`src/rtl/satarx_crc_check.sv`:
```
// Receive-side SATA CRC checker/stripper: holds one dword back so the trailing CRC
// can be compared and removed, and ends every packet with either TLAST or TABORT.
module satarx_crc_check #(
  parameter bit          OPT_LOWPOWER = 1'b0,
  parameter int          LGMAXLEN     = 12,
  parameter logic [31:0] INITIAL_CRC  = 32'h5232_5032,
  parameter logic [31:0] POLYNOMIAL   = 32'h04C1_1DB7
) (
  input  logic        S_AXI_ACLK,
  input  logic        S_AXI_ARESETN,
  input  logic        i_cfg_crc_en,
  input  logic        S_AXIS_TVALID,
  input  logic [31:0] S_AXIS_TDATA,
  input  logic        S_AXIS_TLAST,
  output logic        M_AXIS_TVALID,
  output logic [31:0] M_AXIS_TDATA,
  output logic        M_AXIS_TLAST,
  output logic        M_AXIS_TABORT,
  output logic [15:0] o_err_count,
  output logic [1:0]  o_abort_cause
);

  typedef enum logic [1:0] {IDLE, PASS, HOLD, DROP} state_t;

  localparam logic [1:0] CAUSE_CRC  = 2'b01;
  localparam logic [1:0] CAUSE_RUNT = 2'b10;
  localparam logic [1:0] CAUSE_LEN  = 2'b11;
  // Beat count at which a further non-TLAST beat exceeds the length limit.
  localparam logic [LGMAXLEN:0] MAXLEN = {1'b1, {LGMAXLEN{1'b0}}};

  state_t              state, state_d;
  logic [31:0]         crc, crc_d;
  logic [31:0]         hold, hold_d;
  logic [LGMAXLEN:0]   n, n_d;
  logic                vld_d, last_d, abort_d;
  logic [31:0]         data_d;
  logic [1:0]          cause_d;
  logic [15:0]         cnt_d;

  // 32 bits per dword, MSB first.
  function automatic logic [31:0] crc_adv(input logic [31:0] c, input logic [31:0] d);
    logic [31:0] r;
    logic        fb;
    r = c;
    for (int i = 31; i >= 0; i--) begin
      fb = r[31] ^ d[i];
      r  = {r[30:0], 1'b0} ^ (fb ? POLYNOMIAL : 32'h0);
    end
    return r;
  endfunction

  always_comb begin
    state_d = state;
    crc_d   = crc;
    hold_d  = hold;
    n_d     = n;
    vld_d   = 1'b0;
    last_d  = 1'b0;
    abort_d = 1'b0;
    data_d  = OPT_LOWPOWER ? 32'h0 : M_AXIS_TDATA;
    cause_d = o_abort_cause;
    if (S_AXIS_TVALID) begin
      case (state)
        IDLE: begin
          if (!i_cfg_crc_en) begin
            vld_d  = 1'b1;
            data_d = S_AXIS_TDATA;
            last_d = S_AXIS_TLAST;
            n_d    = 1;
            if (!S_AXIS_TLAST) state_d = PASS;
          end else if (S_AXIS_TLAST) begin
            abort_d = 1'b1;
            cause_d = CAUSE_RUNT;
          end else begin
            hold_d  = S_AXIS_TDATA;
            crc_d   = crc_adv(INITIAL_CRC, S_AXIS_TDATA);
            n_d     = 1;
            state_d = HOLD;
          end
        end
        PASS: begin
          if (n == MAXLEN && !S_AXIS_TLAST) begin
            abort_d = 1'b1;
            cause_d = CAUSE_LEN;
            state_d = DROP;
          end else begin
            vld_d  = 1'b1;
            data_d = S_AXIS_TDATA;
            last_d = S_AXIS_TLAST;
            n_d    = n + 1'b1;
            if (S_AXIS_TLAST) state_d = IDLE;
          end
        end
        HOLD: begin
          if (n == MAXLEN && !S_AXIS_TLAST) begin
            abort_d = 1'b1;
            cause_d = CAUSE_LEN;
            state_d = DROP;
          end else if (!S_AXIS_TLAST) begin
            vld_d  = 1'b1;
            data_d = hold;
            hold_d = S_AXIS_TDATA;
            crc_d  = crc_adv(crc, S_AXIS_TDATA);
            n_d    = n + 1'b1;
          end else if (S_AXIS_TDATA == crc) begin
            vld_d   = 1'b1;
            data_d  = hold;
            last_d  = 1'b1;
            state_d = IDLE;
          end else begin
            abort_d = 1'b1;
            cause_d = CAUSE_CRC;
            state_d = IDLE;
          end
        end
        DROP: if (S_AXIS_TLAST) state_d = IDLE;
        default: state_d = IDLE;
      endcase
    end
    if (state_d == IDLE) begin
      crc_d = INITIAL_CRC;
      n_d   = '0;
    end
    cnt_d = o_err_count;
    if (abort_d && o_err_count != 16'hFFFF) cnt_d = o_err_count + 16'd1;
  end

  always_ff @(posedge S_AXI_ACLK or negedge S_AXI_ARESETN) begin
    if (!S_AXI_ARESETN) begin
      state         <= IDLE;
      crc           <= INITIAL_CRC;
      n             <= '0;
      hold          <= '0;
      M_AXIS_TVALID <= 1'b0;
      M_AXIS_TDATA  <= '0;
      M_AXIS_TLAST  <= 1'b0;
      M_AXIS_TABORT <= 1'b0;
      o_err_count   <= '0;
      o_abort_cause <= '0;
    end else begin
      state         <= state_d;
      crc           <= crc_d;
      n             <= n_d;
      hold          <= hold_d;
      M_AXIS_TVALID <= vld_d;
      M_AXIS_TDATA  <= data_d;
      M_AXIS_TLAST  <= last_d;
      M_AXIS_TABORT <= abort_d;
      o_err_count   <= cnt_d;
      o_abort_cause <= cause_d;
    end
  end

endmodule

```
`config.mk`:
```
export PLATFORM = ihp-sg13g2
export DESIGN_NAME = satarx_crc_check
export DESIGN_NICKNAME = d
export VERILOG_FILES = /design/src/rtl/satarx_crc_check.sv
export SDC_FILE = /design/constraint.sdc
export NUM_CORES = 1
export LEC_CHECK = 0
export BUFFER_PORTS_ARGS = -buffer_cell sg13g2_buf_1
export CAP_MARGIN = 20
export CORE_MARGIN = 20
export CORE_UTILIZATION = 62
export CTS_BUF_LIST = sg13g2_buf_8 sg13g2_buf_16
export CTS_CLUSTER_SIZE = 4
export DETAILED_ROUTE_END_ITERATION = 12
export GPL_TIMING_DRIVEN = 0
export PLACE_DENSITY = 0.83
export SYNTH_ARGS = -nofsm -noshare
export SYNTH_HDL_FRONTEND = slang
export SYNTH_SLANG_ARGS = --single-unit
```
`constraint.sdc`:
```
create_clock -name S_AXI_ACLK -period 3.9 [get_ports S_AXI_ACLK]
set_input_delay 0.585 -clock S_AXI_ACLK [delete_from_list [all_inputs] [get_ports S_AXI_ACLK]]
set_output_delay 0.585 -clock S_AXI_ACLK [all_outputs]
set_load 0.005 [all_outputs]
```
==> results_dict.tcl, run 1 <==
set metrics [dict create \
    wl_per_cell_um 32.5 \
    synth.yosys.seq_area_share_pct 33.2 \
    avgSynthCellArea_um2 16.3 \
    cts_buffer_depth 3 \
    instances_no_fill 1395 \
    drv_fanout 1 \
    fin_worst_skew_ns 0.0122 \
    crit_required_ns 4.11 \
    min_path_type "reg -> reg" \
    drive_gt1_share_pct 5.59 \
    cts_max_level 5 \
    maxSlewViolCount 0 \
    metal2_length_um 22100 \
    grt_usage_pct 12.8 \
    cts_tree "done" \
    cp_num_buf_inv 2 \
    max_slew.worst_pin.slew_ns 0.569 \
    ys_warn_count 1 \
    place_ws_ns -0.207 \
    metal3_length_um 20000 \
    cp_cell_sequence "buf_8 -> buf_1 -> xnor2_1 -> xnor2_1 -> xnor2_1 -> xnor2_1 -> xnor2_1 -> xor2_1 -> xnor2_1 -> xor2_1 -> xnor2_1 -> xnor2_1 -> xnor2_1 -> o21ai_1" \
    grt_max_degree 17 \
    synth-seq-cells 132 \
    max_freq_mhz 273 \
    routabilityCongestion 0.560 \
    core-area_mm2 0.0307 \
    dieWidth_um 217 \
    max-slew-margin-rel_pct 77.3 \
    grt_pass1_wl_um 68300 \
    clk_latency_ns 0.37 \
    die_area_mm2 0.0472 \
    ys_top_cells_by_area "xnor2_1 (33%), dfrbpq_1 (33%), xor2_1 (8.6%), o21ai_1 (5.0%), mux2_1 (2.9%)" \
    cp_slowest_cell "xnor2_1" \
    initial_core_util_pct 63.4 \
    ant_nets 0 \
    period_needed_ns 3.66 \
    die_h_um 217 \
    slowest_delay_ns 0.38 \
    drtIter0Drc 589 \
    drcViolationCount 0 \
    io_pins 90 \
    post-synth-top-area-cell "xnor2_1" \
    grt_pass1_vias 9034 \
    wirelength_um 45300 \
    cp-start-kind "input pin" \
    clockRootBuffer "buf_8" \
    antenna_found_initial 0 \
    syn_area_mm2 0.0195 \
    cts_made_buffers 49 \
    cts_resized 0 \
    ys_types 29 \
    firstDrtPassIters 5 \
    cp_common_cell "xnor2_1" \
    nWellTaps 0 \
    max_cap_violations 0 \
    crit_family "XOR/XNOR gates" \
    crit_path_end_kind "flop" \
    place_area_mm2 0.0205 \
    path_clk_slew_ns 0.03 \
    synth_top_area_share_pct 33.2 \
    hold_viol_final 0 \
    grt_overflow 0 \
    portBuffers 71 \
    crit_fanout 8 \
    diodes 0 \
    viasPerCell 6.49 \
    vias 9059 \
    fin_area_mm2 0.0221 \
    critPathKind "in -> reg" \
    violations "fanout limit" \
    area_growth_pct 13.4 \
    status "complete, but fails checks" \
    metal4_wirelength_um 3100 \
    rsz0062_at_grt "no" \
    nets 1430 \
    dp.final_hpwl_um 35600 \
    fin_crit_sh_pct 93.8 \
    setup_slack_ns 0.243 \
    synth_cells 1193 \
    placed_cells 1328 \
    rows 46 \
    setup_viol 0 \
    cp.arrival_ns 3.87 \
    mappedNetlistNets 1230 \
    clkSinkCount 132 \
]
## final cells by class
class,instances,area (um2)
fill,1304,8630
timing repair buffer,149,1090
sequential,132,6470
clock inverter,4,21.8
multi-input combinational,969,12100
buffer,76,846
clock buffer,49,1500
inverter,16,87.1
## registers in the layout, indices dropped and copies added (netlist names)
name,cells
M_AXIS_TDATA,32
crc,32
hold,32
o_err_count,16
n,13
o_abort_cause,2
state,2
M_AXIS_TABORT,1
M_AXIS_TLAST,1
M_AXIS_TVALID,1
## synthesized netlist by cell type
| cell type | count |
|---|---|
| or2_1 | 2 |
| buf_8 | 9 |
| nand2b_1 | 15 |
| o21ai_1 | 107 |
| xnor2_1 | 446 |
| nand4_1 | 6 |
| mux2_1 | 31 |
| a21o_1 | 5 |
| dfrbpq_1 | 132 |
| nor3_1 | 5 |
| and4_1 | 4 |
| mux2_2 | 1 |
| and2_1 | 43 |
| nand2_1 | 75 |
| nand3b_1 | 2 |
| or3_1 | 1 |
| and3_1 | 2 |
| nor4_1 | 7 |
| inv_1 | 16 |
| xor2_1 | 115 |
| buf_16 | 3 |
| buf_2 | 10 |
| buf_1 | 52 |
| nor2b_1 | 5 |
| buf_4 | 2 |
| nand3_1 | 6 |
| a21oi_1 | 47 |
| nor2_1 | 24 |
| a22oi_1 | 20 |
## final timing paths
check | to | slack [ns] | cells after the start | startpoint
setup / recovery | crc[18]$_DFFE_PN0P_ | 0.24 | 14 | S_AXIS_TDATA[26]
hold / removal | M_AXIS_TDATA[16]$_DFFE_PN0P_ | 0.28 | 2 | M_AXIS_TDATA[16]$_DFFE_PN0P_
setup reg to reg | crc[11]$_DFFE_PN0P_ | 0.47 | 17 | crc[30]$_DFFE_PN1P_
hold reg to reg | M_AXIS_TDATA[16]$_DFFE_PN0P_ | 0.28 | 2 | M_AXIS_TDATA[16]$_DFFE_PN0P_
max in group asynchronous | M_AXIS_TDATA[3]$_DFFE_PN0P_ | 2.25 | 6 | S_AXI_ARESETN
min in group asynchronous | n[6]$_DFFE_PN0P_ | 0.77 | 3 | S_AXI_ARESETN
## stage by stage
| stage | utilization [%] | hold slack, ns | TNS, ns |
|---|---|---|---|
| after floorplan | - | 0.270 | 0 |
| after global placement | 65.1 | 0.270 | -0.0721 |
| after detailed placement | 66.6 | 0.275 | -0.911 |
| after CTS | 71.6 | 0.281 | 0 |
| after global routing | 71.9 | 0.299 | 0 |
| final | 71.9 | 0.281 | 0 |
## what timing repair did
action | 4_1_cts | 5_1_grt
endpoints found under the setup margin | 0 | 2
hold buffers | 0 | 0
setup buffers | 0 | 14
## routing by layer
layer	part of all wire (%)	GRT usage (%)	vias up
Metal3	44	20.0	424
Metal1	-	-	4363
Metal2	49	31.9	4268
Metal5	0.064	0	-
Metal4	6.9	0.531	4
## worst register-to-register path, delay by kind of cell, from the launching register on
| kind | cells | stage delay (ns) |
|---|---|---|
| XOR/XNOR | 10 | 2.02 |
| AND/OR/NAND/NOR | 1 | 0.06 |
| flip-flops | 1 | 0.19 |
| buffers and inverters | 5 | 0.94 |
| AO/OA/AOI/OAI | 1 | 0.12 |
## logic make-up after synthesis
group	Yosys count	share of synthesized area (%)
and+or+nand+nor	197	8.58
xor gates and xnor gates	561	41.8
buffers and inverters	92	4.79
AOI/OAI and AO/OA	179	8.61
DFF	132	33.2
muxes	32	2.99
## layout by cell type (no fill, tap or decap), types with 6 or more instances in the layout
| cell type | n |
|---|---|
| nand2b_1 | 15 |
| nand3_1 | 6 |
| buf_16 | 19 |
| buf_8 | 42 |
| a21oi_1 | 47 |
| nand2_1 | 75 |
| and2_1 | 43 |
| a22oi_1 | 20 |
| nor2_1 | 24 |
| mux2_1 | 31 |
| xnor2_1 | 446 |
| o21ai_1 | 107 |
| xor2_1 | 115 |
| dfrbpq_1 | 132 |
| buf_1 | 197 |
| nand4_1 | 6 |
| nor4_1 | 7 |
| buf_2 | 14 |
| inv_1 | 20 |
Power of run 1 is not shown: default switching activity piles up to over one toggle a cycle in this logic, so the estimate is an artifact.
==> run 2: changes to the inputs <==
Settings changed: ABC_AREA from default to 1, CORE_UTILIZATION 62 to 63.
Clock period 3.9 ns to 3.4 ns, I/O delays scaled along.
==> run 2 against run 1 <==
  * The flow still finishes with violations (fanout limit)
  * Non-clock buffer count increased by 45
  * Worst hold slack improved by 0.015 ns
  * Cell area increased by 16%
  * Utilization increased by 0.57 points
  * Clock skew decreased by 0.0046 ns
  * Flip-flop and latch count unchanged
  * Cell count increased by 41%
==> results_dict.tcl, run 2 <==
set metrics [dict create \
    wirelength_um 57900 \
    layout_common_cells "xnor2_1 (391), nand2_1 (388), buf_1 (210)" \
    max_slew.worst_pin.slew_ns 0.376 \
    cp_common_cell "nand2_1" \
    drtIter0Drc 976 \
    drive_gt1_share_pct 7.09 \
    grt_pass1_vias 11897 \
    post-synth-top-area-cell "dfrbpq_1" \
    synth.yosys.seq_area_share_pct 28.3 \
    antenna_found_initial 0 \
    routabilityCongestion 0.560 \
    fin_crit_sh_pct 95.4 \
    diodes 0 \
    maxSlewViolCount 0 \
    avgSynthCellArea_um2 13.0 \
    layout_commonest_cell "xnor2_1" \
    dieWidth_um 230 \
    drv_fanout 1 \
    cts_max_level 5 \
    synth_cells 1758 \
    tns_ns 0 \
    whs_path_depth 2 \
    synth.most_common_cell "xnor2_1" \
    max_cap_violations 0 \
    cp_cell_sequence "buf_16 -> buf_2 -> xor2_1 -> nand2_1 -> nand2_2 -> nand2_1 -> nand2_1 -> buf_2 -> nand2_1 -> nand2_2 -> nand2_1 -> nand2_2 -> xnor2_1 -> xor2_1 -> buf_2 -> xnor2_1 -> xnor2_1 -> buf_8 -> xnor2_1 -> a21oi_1 -> o21ai_1 -> nand3_1 -> o21ai_1" \
    crit_path_end_kind "flop" \
    period_needed_ns 3.24 \
    max_freq_mhz 308 \
    die_h_um 230 \
    clk_latency_ns 0.37 \
    portBuffers 55 \
    syn_area_mm2 0.0229 \
    clkSinkCount 132 \
    cp_slowest_cell "xnor2_1" \
    hold_ws_ns 0.296 \
    synthFlopType "dfrbpq_1" \
    grt_pass1_wl_um 86300 \
    slowest_delay_ns 0.30 \
    area_growth_pct 11.7 \
    critPathKind "in -> reg" \
    crit_fanout 8 \
    hold_viol_final 0 \
    drcViolationCount 0 \
    cp-start-kind "input pin" \
    yosys-top-cells-count "xnor2_1 (391), nand2_1 (390), dfrbpq_1 (132), inv_1 (132), o21ai_1 (129)" \
    fin_worst_skew_ns 0.00757 \
    rsz0062_at_grt "no" \
    synth-seq-cells 132 \
    clockRootBuffer "buf_8" \
    violations "fanout limit" \
    min_path_type "reg -> reg" \
    ant_nets 0 \
    status "complete, but fails checks" \
    max-slew-margin-rel_pct 85.0 \
    crit_required_ns 3.63 \
    synth_top_area_share_pct 28.3 \
    initial_core_util_pct 64.9 \
    die_area_mm2 0.0531 \
    ys_top_cells_by_area "dfrbpq_1 (28%), xnor2_1 (25%), nand2_1 (12%), xor2_1 (6.0%), o21ai_1 (5.1%)" \
    grt_overflow 0 \
    mappedNetlistNets 1795 \
    nWellTaps 0 \
    cp.arrival_ns 3.47 \
    grt_usage_pct 14.0 \
    firstDrtPassIters 5 \
    setup_viol 0 \
    holdBufCountCts 0 \
    cts_tree "done" \
    wl_per_cell_um 29.5 \
    core-area_mm2 0.0352 \
    grt_max_degree 17 \
    io_pins 90 \
    vias 12589 \
    cts_made_buffers 49 \
    nets 1996 \
    rows 49 \
    path_clk_slew_ns 0.03 \
    dp.final_hpwl_um 44900 \
    ys_types 28 \
    cts_buffer_depth 3 \
    reg2regPathDepth 20 \
    ys_warn_count 1 \
    viasPerCell 6.42 \
    largestRegisters "M_AXIS_TDATA: 32 flops, crc: 32 flops, hold: 32 flops" \
]
## run 2: changes by cell type in the layout (fill, tap and decap cells not counted), moves of 16 or more
cell | before | now
inv_1 | 20 | 136
o21ai_1 | 107 | 129
mux2_1 | 31 | 0
nand3_1 | 6 | 105
nor2_1 | 24 | 74
xnor2_1 | 446 | 391
a22oi_1 | 20 | 4
buf_2 | 14 | 30
xor2_1 | 115 | 95
nand2_1 | 75 | 388
a21oi_1 | 47 | 81
nand2_2 | 0 | 30
and2_1 | 43 | 2
nand2b_1 | 15 | 38
## run 2: logic make-up after synthesis
| family | share of synthesized area (%) |
|---|---|
| simple gates | 23.4 |
| xor+xnor | 30.9 |
| buf+inv | 8.70 |
| compound gates | 8.69 |
| flops | 28.3 |
## run 2: area by class of cell
class                           count  area (um2)
Clock buffer                       49        1500
Buffer                            120        1270
Multi-Input combinational cell   1374       14400
Sequential cell                   132        6470
Clock inverter                      4        21.8
Fill cell                        1588        9690
Timing Repair Buffer              150        1130
Inverter                          132         719
## run 2: final timing paths
kind                       slack, ns                            to                          from
min                             0.30  o_abort_cause[0]$_DFFE_PN0P_  o_abort_cause[0]$_DFFE_PN0P_
min reg2reg                     0.30  o_abort_cause[0]$_DFFE_PN0P_  o_abort_cause[0]$_DFFE_PN0P_
max reg2reg                     0.25            crc[3]$_DFFE_PN0P_           crc[30]$_DFFE_PN1P_
min in group asynchronous       0.55           hold[9]$_DFFE_PN0P_                 S_AXI_ARESETN
max in group asynchronous       2.05           crc[17]$_DFFE_PN1P_                 S_AXI_ARESETN
max                             0.16           crc[24]$_DFFE_PN0P_              S_AXIS_TDATA[28]
## run 2: timing repair
item | in CTS | in global routing
setup endpoints to repair | 16 | 29
gates cloned | 0 | 0
pin swaps | 4 | 16
gates resized for setup | 1 | 6
setup buffers | 8 | 25
## run 2: worst max-delay path, delay by kind of cell
kind / cells / cell delay [ns]
AOI/OAI and AO/OA: 3 / 0.26
xor gates and xnor gates: 6 / 1.17
and+or+nand+nor: 9 / 0.87
buffers and inverters: 5 / 0.65
## run 2: stage by stage
step	utilization, %	instances	instance area (um2)	setup slack (ns)
finish	72.5	1961	25500	0.157
global route	72.5	1961	25500	0.00427
CTS	71.9	1936	25300	0.00487
detailed placement	67.3	1875	23700	-0.633
global placement	66.0	1813	23300	-0.425
floorplan	-	1758	22900	0.475
## run 2: routing by layer
metal   GRT usage [%]  routed length [um]
Metal5              0                 190
Metal4          0.987                4740
Metal3           22.7               26100
Metal2           33.7               26900
Power of run 2 is left out for the same reason.
